==> config.mk <==
export PLATFORM = asap7
export DESIGN_NAME = alu_serial_flat
export DESIGN_NICKNAME = d
export VERILOG_FILES = /design/src/rtl/alu_serial_if.sv /design/src/rtl/alu_serial.sv /design/src/flat_wrapper.sv
export SDC_FILE = /design/constraint.sdc
export NUM_CORES = 1
export LEC_CHECK = 0
export BUFFER_PORTS_ARGS = -buffer_cell BUFx3_ASAP7_75t_R
export CAP_MARGIN = 20
export CORE_ASPECT_RATIO = 0.75
export CORE_MARGIN = 2
export CORE_UTILIZATION = 57
export CORNER = BC
export CTS_CLUSTER_DIAMETER = 30
export DETAILED_ROUTE_END_ITERATION = 6
export PLACE_DENSITY = 0.87
export SETUP_SLACK_MARGIN = 15.0
export SYNTH_ARGS = -nofsm -noshare
export SYNTH_HDL_FRONTEND = slang
export SYNTH_SLANG_ARGS = --single-unit
==> constraint.sdc <==
# times in ps, capacitances in fF
create_clock -name clk -period 208 [get_ports clk]
set_input_delay 20.8 -clock clk [delete_from_list [all_inputs] [get_ports clk]]
set_output_delay 20.8 -clock clk [all_outputs]
set_load 5 [all_outputs]
==> src/rtl/alu_serial_if.sv <==
// Operand/result bus of the bit-serial ALU: request channel (a, b, op) and
// response channel (result plus status flags).
// Both channels use valid/ready: a transfer happens on a rising clk edge where
// valid and ready are both high; the source holds its payload stable while
// valid is high and ready is low.
interface alu_serial_if #(
    parameter int WIDTH = 8
);
    logic             in_valid;
    logic             in_ready;
    logic [WIDTH-1:0] a;
    logic [WIDTH-1:0] b;
    logic [1:0]       op;
    logic             out_valid;
    logic             out_ready;
    logic [WIDTH-1:0] result;
    logic             cout;
    logic             zero;
    logic             ovf;

    modport master (
        output in_valid, a, b, op, out_ready,
        input  in_ready, out_valid, result, cout, zero, ovf
    );

    modport slave (
        input  in_valid, a, b, op, out_ready,
        output in_ready, out_valid, result, cout, zero, ovf
    );
endinterface

==> src/rtl/alu_serial.sv <==
// Bit-serial NOR/XOR/ADD/SUB ALU: one 1-bit slice plus a carry register,
// stepped LSB-first, one operand bit per clock.
module alu_serial #(
    parameter int WIDTH = 8
) (
    input  logic       clk,
    input  logic       rst_n,
    alu_serial_if.slave bus,
    output logic [1:0] dbg_state_o
);
    localparam int CW = $clog2(WIDTH + 1);
    localparam logic [CW-1:0] LAST_BIT = CW'(WIDTH - 1);
    localparam logic [CW-1:0] FIN_CNT  = CW'(WIDTH);

    typedef enum logic [1:0] {
        IDLE = 2'd0,
        RUN  = 2'd1,
        DONE = 2'd2
    } state_t;

    state_t           state_q;
    logic             alive_q;
    logic [WIDTH-1:0] a_q, b_q, sh_q, result_q;
    logic [1:0]       op_q;
    logic [CW-1:0]    cnt_q;
    logic             carry_q, cmsb_q;
    logic             out_valid_q, cout_q, zero_q, ovf_q;

    logic accept, arith, b_bit, s_bit, c_next;

    // alive_q keeps in_ready low while reset is asserted.
    assign bus.in_ready = alive_q & ((state_q == IDLE) |
                                     ((state_q == DONE) & bus.out_ready));
    assign accept       = bus.in_valid & bus.in_ready;
    assign arith        = op_q[1];
    assign b_bit        = b_q[0] ^ (op_q == 2'b11);
    assign c_next       = (a_q[0] & b_bit) | (carry_q & (a_q[0] ^ b_bit));

    always_comb begin
        s_bit = 1'b0;
        case (op_q)
            2'b00:   s_bit = ~(a_q[0] | b_q[0]);
            2'b01:   s_bit = a_q[0] ^ b_q[0];
            default: s_bit = a_q[0] ^ b_bit ^ carry_q;
        endcase
    end

    always_ff @(posedge clk or negedge rst_n) begin
        if (!rst_n) begin
            state_q     <= IDLE;
            alive_q     <= 1'b0;
            a_q         <= '0;
            b_q         <= '0;
            sh_q        <= '0;
            result_q    <= '0;
            op_q        <= 2'b00;
            cnt_q       <= '0;
            carry_q     <= 1'b0;
            cmsb_q      <= 1'b0;
            out_valid_q <= 1'b0;
            cout_q      <= 1'b0;
            zero_q      <= 1'b0;
            ovf_q       <= 1'b0;
        end else begin
            alive_q <= 1'b1;
            if (accept) begin
                a_q         <= bus.a;
                b_q         <= bus.b;
                op_q        <= bus.op;
                sh_q        <= '0;
                cnt_q       <= '0;
                carry_q     <= (bus.op == 2'b11);
                cmsb_q      <= 1'b0;
                out_valid_q <= 1'b0;
                state_q     <= RUN;
            end else begin
                case (state_q)
                    RUN: begin
                        if (cnt_q == FIN_CNT) begin
                            // All bits shifted in: publish result and flags together.
                            result_q    <= sh_q;
                            zero_q      <= (sh_q == '0);
                            cout_q      <= arith & carry_q;
                            ovf_q       <= arith & (cmsb_q ^ carry_q);
                            out_valid_q <= 1'b1;
                            state_q     <= DONE;
                        end else begin
                            sh_q  <= {s_bit, sh_q[WIDTH-1:1]};
                            a_q   <= a_q >> 1;
                            b_q   <= b_q >> 1;
                            cnt_q <= cnt_q + CW'(1);
                            if (arith) carry_q <= c_next;
                            if (cnt_q == LAST_BIT) cmsb_q <= carry_q;
                        end
                    end
                    DONE: begin
                        if (bus.out_ready) begin
                            out_valid_q <= 1'b0;
                            state_q     <= IDLE;
                        end
                    end
                    default: ;
                endcase
            end
        end
    end

    assign bus.out_valid = out_valid_q;
    assign bus.result    = result_q;
    assign bus.cout      = cout_q;
    assign bus.zero      = zero_q;
    assign bus.ovf       = ovf_q;
    assign dbg_state_o   = state_q;
endmodule

==> src/flat_wrapper.sv <==
// flat-port wrapper written by rule: the top's interface ports become plain ports
module alu_serial_flat 
#(
    parameter int WIDTH = 8
)
  (clk, rst_n, dbg_state_o, bus_in_valid, bus_a, bus_b, bus_op, bus_out_ready, bus_in_ready, bus_out_valid, bus_result, bus_cout, bus_zero, bus_ovf);
  alu_serial_if #(.WIDTH(WIDTH)) bus_i ();
  input  logic clk;
  input  logic rst_n;
  output logic [1:0] dbg_state_o;
  input wire logic [$bits(bus_i.in_valid)-1:0] bus_in_valid;
  input wire logic [$bits(bus_i.a)-1:0] bus_a;
  input wire logic [$bits(bus_i.b)-1:0] bus_b;
  input wire logic [$bits(bus_i.op)-1:0] bus_op;
  input wire logic [$bits(bus_i.out_ready)-1:0] bus_out_ready;
  output wire logic [$bits(bus_i.in_ready)-1:0] bus_in_ready;
  output wire logic [$bits(bus_i.out_valid)-1:0] bus_out_valid;
  output wire logic [$bits(bus_i.result)-1:0] bus_result;
  output wire logic [$bits(bus_i.cout)-1:0] bus_cout;
  output wire logic [$bits(bus_i.zero)-1:0] bus_zero;
  output wire logic [$bits(bus_i.ovf)-1:0] bus_ovf;
  assign bus_i.in_valid = bus_in_valid;
  assign bus_i.a = bus_a;
  assign bus_i.b = bus_b;
  assign bus_i.op = bus_op;
  assign bus_i.out_ready = bus_out_ready;
  assign bus_in_ready = bus_i.in_ready;
  assign bus_out_valid = bus_i.out_valid;
  assign bus_result = bus_i.result;
  assign bus_cout = bus_i.cout;
  assign bus_zero = bus_i.zero;
  assign bus_ovf = bus_i.ovf;
  alu_serial #(.WIDTH(WIDTH)) u_core (.clk(clk), .rst_n(rst_n), .bus(bus_i), .dbg_state_o(dbg_state_o));
endmodule
==> metrics.yaml, run 1 <==
status: "completed"
final_common_cell: "TIEHIx1"
whs_ps: 1.828
rsz0062_at_grt: "false"
post_drt_wl_per_cell_microns: 1.729
hold_viol_final: 0
grt_first_pass_wirelength_microns: 1000
area_delta_synth_final_pct: 26.60
ys_types: 32
tightestPinTransition_ps: 127.0
crit_fanout: 9
worstHoldStart: "bus_b[3]"
crit_type: "register to register"
top_layer: "M5"
hold_path_class: "input pin to register"
r2r_end: "u_core.sh_q[0]"
overflow: 0
vdd_drop_max_v: 0.01682
grt_start_max_net_pins: 47
gp_congestion: 0.5535
slew_headroom_pct: 60.32
wl_m4_microns: 92
wl_microns: 612
drtAntennaViolNets: 0
setup_tns_ps: 0
fin_skew_ps: 4.644
dp_cells: 327
drt_iter0_drc: 82
maxSlewViolCount: 0
seq_area_frac_synth_pct: 54.76
die_w_microns: 12.63
fillCellCount: 272
postSynthAreaPerCell_sq_um: 0.1576
min_to: "u_core.b_q[3]"
wl_m3_microns: 288
async_flop_share_pct: 100.0
fmaxAchievable_ghz: 5.391
ios: 37
dr.pass1.iters: 4
cellLeakagePower_nw: 18.64
drc: 0
start_util_pct: 60.10
end_kind: "register"
rrSetupSlack_ps: 22
vias: 2310
multi_input_area_sq_um: 11.80
viasPerCell: 6.525
required_ps: 235
cts.sinks: 46
drt-m2-wl_microns: 215
power.density_nw_per_um2: 42200
final.setup.worst_slack_ps: 22.49
htreeDepth: 2
fin_crit_sh_pct: 89.19
period_minus_slack_ps: 185.5
grt_use_total_pct: 5.737
dp_hpwl_microns: 438.3
io_buffers: 36
yosys_most_used_dff: "DFFASRHQNx1"
nets: 330
worstSkewPairLatency_ps: 41
synth-seq-cells: 46
ff2ff_path_depth: 4
max-cap-violations: 0
cts.reportedPaths.clkPinSlew_ps: 29
numCtsBuffers: 5
cp.arrival_ps: 212
layout.cells.non_filler: 354
core_sq_um: 52.98
cts_tree: "built"
clock_path_buffers: 2
seqCellArea_sq_um: 17.44
first_global_vias: 2077
cp-start-kind: "register"
syn_area_sq_um: 31.84
drive_above_1_share_pct: 33.77
setup_viol: 0
final_cell_mix: "TIEHIx1, DFFASRHQNx1, BUFx3, INVx1, BUFx2"
total_power_mw: 1.701
yosysWarnings: 1
r2r_start: "u_core.cnt_q[1]"
whs_path_depth: 3
syn_inst: 202
cts_root_buffer: "BUFx2"
rows: 23
pre_cts_slack_ps: 28.22
dieArea_sq_um: 132.3
antennaDiodeCount: 0
die_y_microns: 10.47
## report_power, final
part	switching, mW	internal (mW)
registers	0.113	0.503
logic	0.462	0.426
clock network	0.104	0.0930
total	0.680	1.02
## layer usage
| layer | vias to the layer above | track usage, % |
|---|---|---|
| M7 | - | 0 |
| M6 | 0 | 0 |
| M5 | 0 | 1.828 |
| M4 | 20 | 2.946 |
| M3 | 193 | 10.51 |
| M2 | 1241 | 12.90 |
| M1 | 856 | - |
## area by class of cell
| type | count | share of cell area, % |
|---|---|---|
| multi-input cells | 108 | 29.26 |
| tie cells | 47 | 5.099 |
| repair buffers | 63 | 12.98 |
| inverters | 36 | 3.978 |
| well taps | 46 | 3.327 |
| flip-flops and latches | 46 | 43.26 |
| clock buffers | 8 | 2.098 |
## Yosys cell counts, types with 3 or more instances
cell	count	area (sq um)
DFFASRHQNx1	46	17.44
INVx1	34	1.487
AO32x1	18	2.100
AO21x1	13	1.137
NAND2x1	13	1.137
AO21x2	10	1.021
OA21x2	8	0.8165
OAI22x1	8	1.166
AND3x1	6	0.5249
BUFx3	6	0.5249
BUFx2	4	0.2916
AND2x2	3	0.2624
AND4x1	3	0.3062
AOI21x1	3	0.3499
OR3x1	3	0.2624
XNOR2x2	3	0.4811
## worst max path at each step
stage | start | end | slack [ps] | cells past startpoint
floorplan | u_core.dbg_state_o[0] | u_core.bus.result[0] | 23 | 5
global placement | u_core.dbg_state_o[0] | u_core.sh_q[7] | 31 | 3
detailed placement | u_core.dbg_state_o[0] | u_core.cnt_q[1] | 28 | 4
CTS | u_core.cnt_q[1] | u_core.sh_q[0] | 24 | 4
global route | u_core.cnt_q[1] | u_core.sh_q[0] | 17 | 4
finish | u_core.cnt_q[1] | u_core.sh_q[0] | 22 | 4
## through the flow
stage	cell area [sq um]	utilization [%]
2_1_floorplan	33.85	-
3_3_place_gp	38.08	71.88
3_5_place_dp	38.08	71.88
4_1_cts	39.73	74.99
5_1_grt	40.31	76.09
6_report	40.31	76.09
## state kept, by name, summed over array words and instances (netlist names), 2 cells and up
signal	flops
u_core.bus.result	8
u_core.sh_q	8
u_core.a_q	8
u_core.cnt_q	4
u_core.b_q	8
u_core.op_q	2
## logic make-up (layout without fill, tap and decap cells)
| family | after synthesis | in the layout | share of synthesized area, % |
|---|---|---|---|
| flops | 46 | 46 | 54.76 |
| buf+inv | 47 | 107 | 8.059 |
| simple gates | 38 | 38 | 11.36 |
| xor+xnor | 5 | 5 | 2.518 |
| compound gates | 64 | 64 | 22.53 |
| fa+ha+maj | 1 | 1 | 0.6410 |
| other cells | 1 | 47 | 0.1374 |
## worst max-delay path: stages (launching register included)
cell         delay, ps
DFFASRHQNx1         56
INVx1               14
OR3x1               38
AO21x1              44
OAI22x1             17
## what timing repair did
action,4_1_cts,5_1_grt
hold buffers,11,8
hold endpoints to repair,56,9
gates resized for setup,0,0
setup buffers,0,0
Note: power is estimated with default switching activity, not from simulation.
==> inputs of run 2 (changes only) <==
- RECOVER_POWER: not set -> 100
==> run 2 against run 1 <==
Combinational power decreased by 3.5%. Via count rose by 0.35%. Worst setup slack hardly changed. Hold slack about the same. Die area did not move. Utilization fell by 0.63 points. Cell count unchanged. Non-clock buffer count unchanged. Global-route usage stayed put. Total power fell by 1.8%. Sequential share of layout area grew 0.36 points.
==> metrics.yaml, run 2 (synthesis gave the netlist of run 1 again) <==
status: "completed"
area_delta_synth_final_pct: 25.55
post_drt_wl_per_cell_microns: 1.734
setup_viol: 0
final_cell_mix: "BUFx2, TIEHIx1, DFFASRHQNx1, INVx1, BUFx3"
htreeDepth: 2
core_sq_um: 52.98
drt_iter0_drc: 86
whs_ps: 1.793
worstHoldStart: "bus_b[3]"
gp_congestion: 0.5535
maxSlewViolCount: 0
required_ps: 249
fmaxAchievable_ghz: 5.390
cts_tree: "built"
drc: 0
crit_type: "register to register"
rows: 23
rsz0062_at_grt: "false"
path_delay_family: "flip-flops"
numCtsBuffers: 5
total_power_mw: 1.670
cp_slowest_cell: "DFFASRHQNx1"
end_kind: "register"
drive_above_1_share_pct: 33.44
grt_first_pass_wirelength_microns: 1000
dr.pass1.iters: 4
ios: 37
io_buffers: 36
r2r_start: "u_core.dbg_state_o[0]"
tightestPinTransition_ps: 164.1
worstSkewPairLatency_ps: 41
antennaDiodeCount: 0
pre_cts_slack_ps: 28.22
cts.sinks: 46
cp-start-kind: "register"
final.setup.worst_slack_ps: 22.47
setup_tns_ps: 0
cts_setup_buffers: 0
wl_microns: 614
fin_skew_ps: 4.487
start_util_pct: 60.10
vias: 2318
fillCellCount: 288
fin_area_sq_um: 39.98
cellLeakagePower_nw: 18.03
crit_fanout: 23
hold_path_class: "input pin to register"
dp_cells: 327
path_cells: "AND4x2 > AOI21x1 > BUFx2 > AO32x1"
cp.arrival_ps: 226
grt_use_total_pct: 5.737
fin_crit_sh_pct: 89.20
crit_start: "u_core.dbg_state_o[0]"
cp_num_buf_inv: 1
clock_path_buffers: 2
grt_start_max_net_pins: 47
die_y_microns: 10.47
nets: 330
cts_resized: 0
slowest_delay_ps: 61
final_util_pct: 75.45
drtAntennaViolNets: 0
viasPerCell: 6.548
ctsHoldBuffers: 11
max-cap-violations: 0
die_w_microns: 12.63
cts.reportedPaths.clkPinSlew_ps: 29
slew_headroom_pct: 48.72
first_global_vias: 2077
period_minus_slack_ps: 185.5
vdd_drop_max_v: 0.01625
overflow: 0
placed_area_sq_um: 38.08
dieArea_sq_um: 132.3
dp_hpwl_microns: 438.3
hold_viol_final: 0
layout.cells.non_filler: 354
power.density_nw_per_um2: 41780
cts_root_buffer: "BUFx2"
run 2: report_power, final:
group	internal, mW	switching (mW)	leakage (nW)
Sequential	0.503	0.113	5.12
Clock	0.0930	0.104	0.641
Combinational	0.399	0.459	12.3
run 2: worst paths after layout:
kind / endpoint / slack (ps) / cells past startpoint
min in group asynchronous: u_core.bus.result[2] / 18 / 3
max in group asynchronous: u_core.bus.cout / 145 / 3
setup / recovery: u_core.cnt_q[1] / 22 / 4
hold reg to reg: u_core.bus.cout / 39 / 1
hold / removal: u_core.b_q[3] / 2 / 3
setup reg to reg: u_core.cnt_q[1] / 22 / 4
run 2: tightest hold or removal path: stages:
cell and delay, ps:
BUFx3 10, AO32x1 13, AO21x2 14
run 2: per-layer routing:
| metal | track usage, % | up-vias | routed length, microns |
|---|---|---|---|
| M7 | 0 | - | 0 |
| M6 | 0 | 0 | 0 |
| M5 | 1.828 | 0 | 16 |
| M4 | 2.946 | 20 | 89 |
| M3 | 10.51 | 190 | 290 |
| M2 | 12.90 | 1252 | 219 |
| M1 | - | 856 | - |
run 2: area by class of cell:
| cell class | instances | area [sq um] | area share [%] |
|---|---|---|---|
| clock buffer | 8 | 0.8456 | 2.115 |
| inverter | 36 | 1.589 | 3.975 |
| multi-input combinational | 108 | 11.80 | 29.50 |
| sequential | 46 | 17.44 | 43.62 |
| tap | 46 | 1.341 | 3.355 |
| tie | 47 | 2.056 | 5.142 |
| timing repair buffer | 63 | 4.913 | 12.29 |
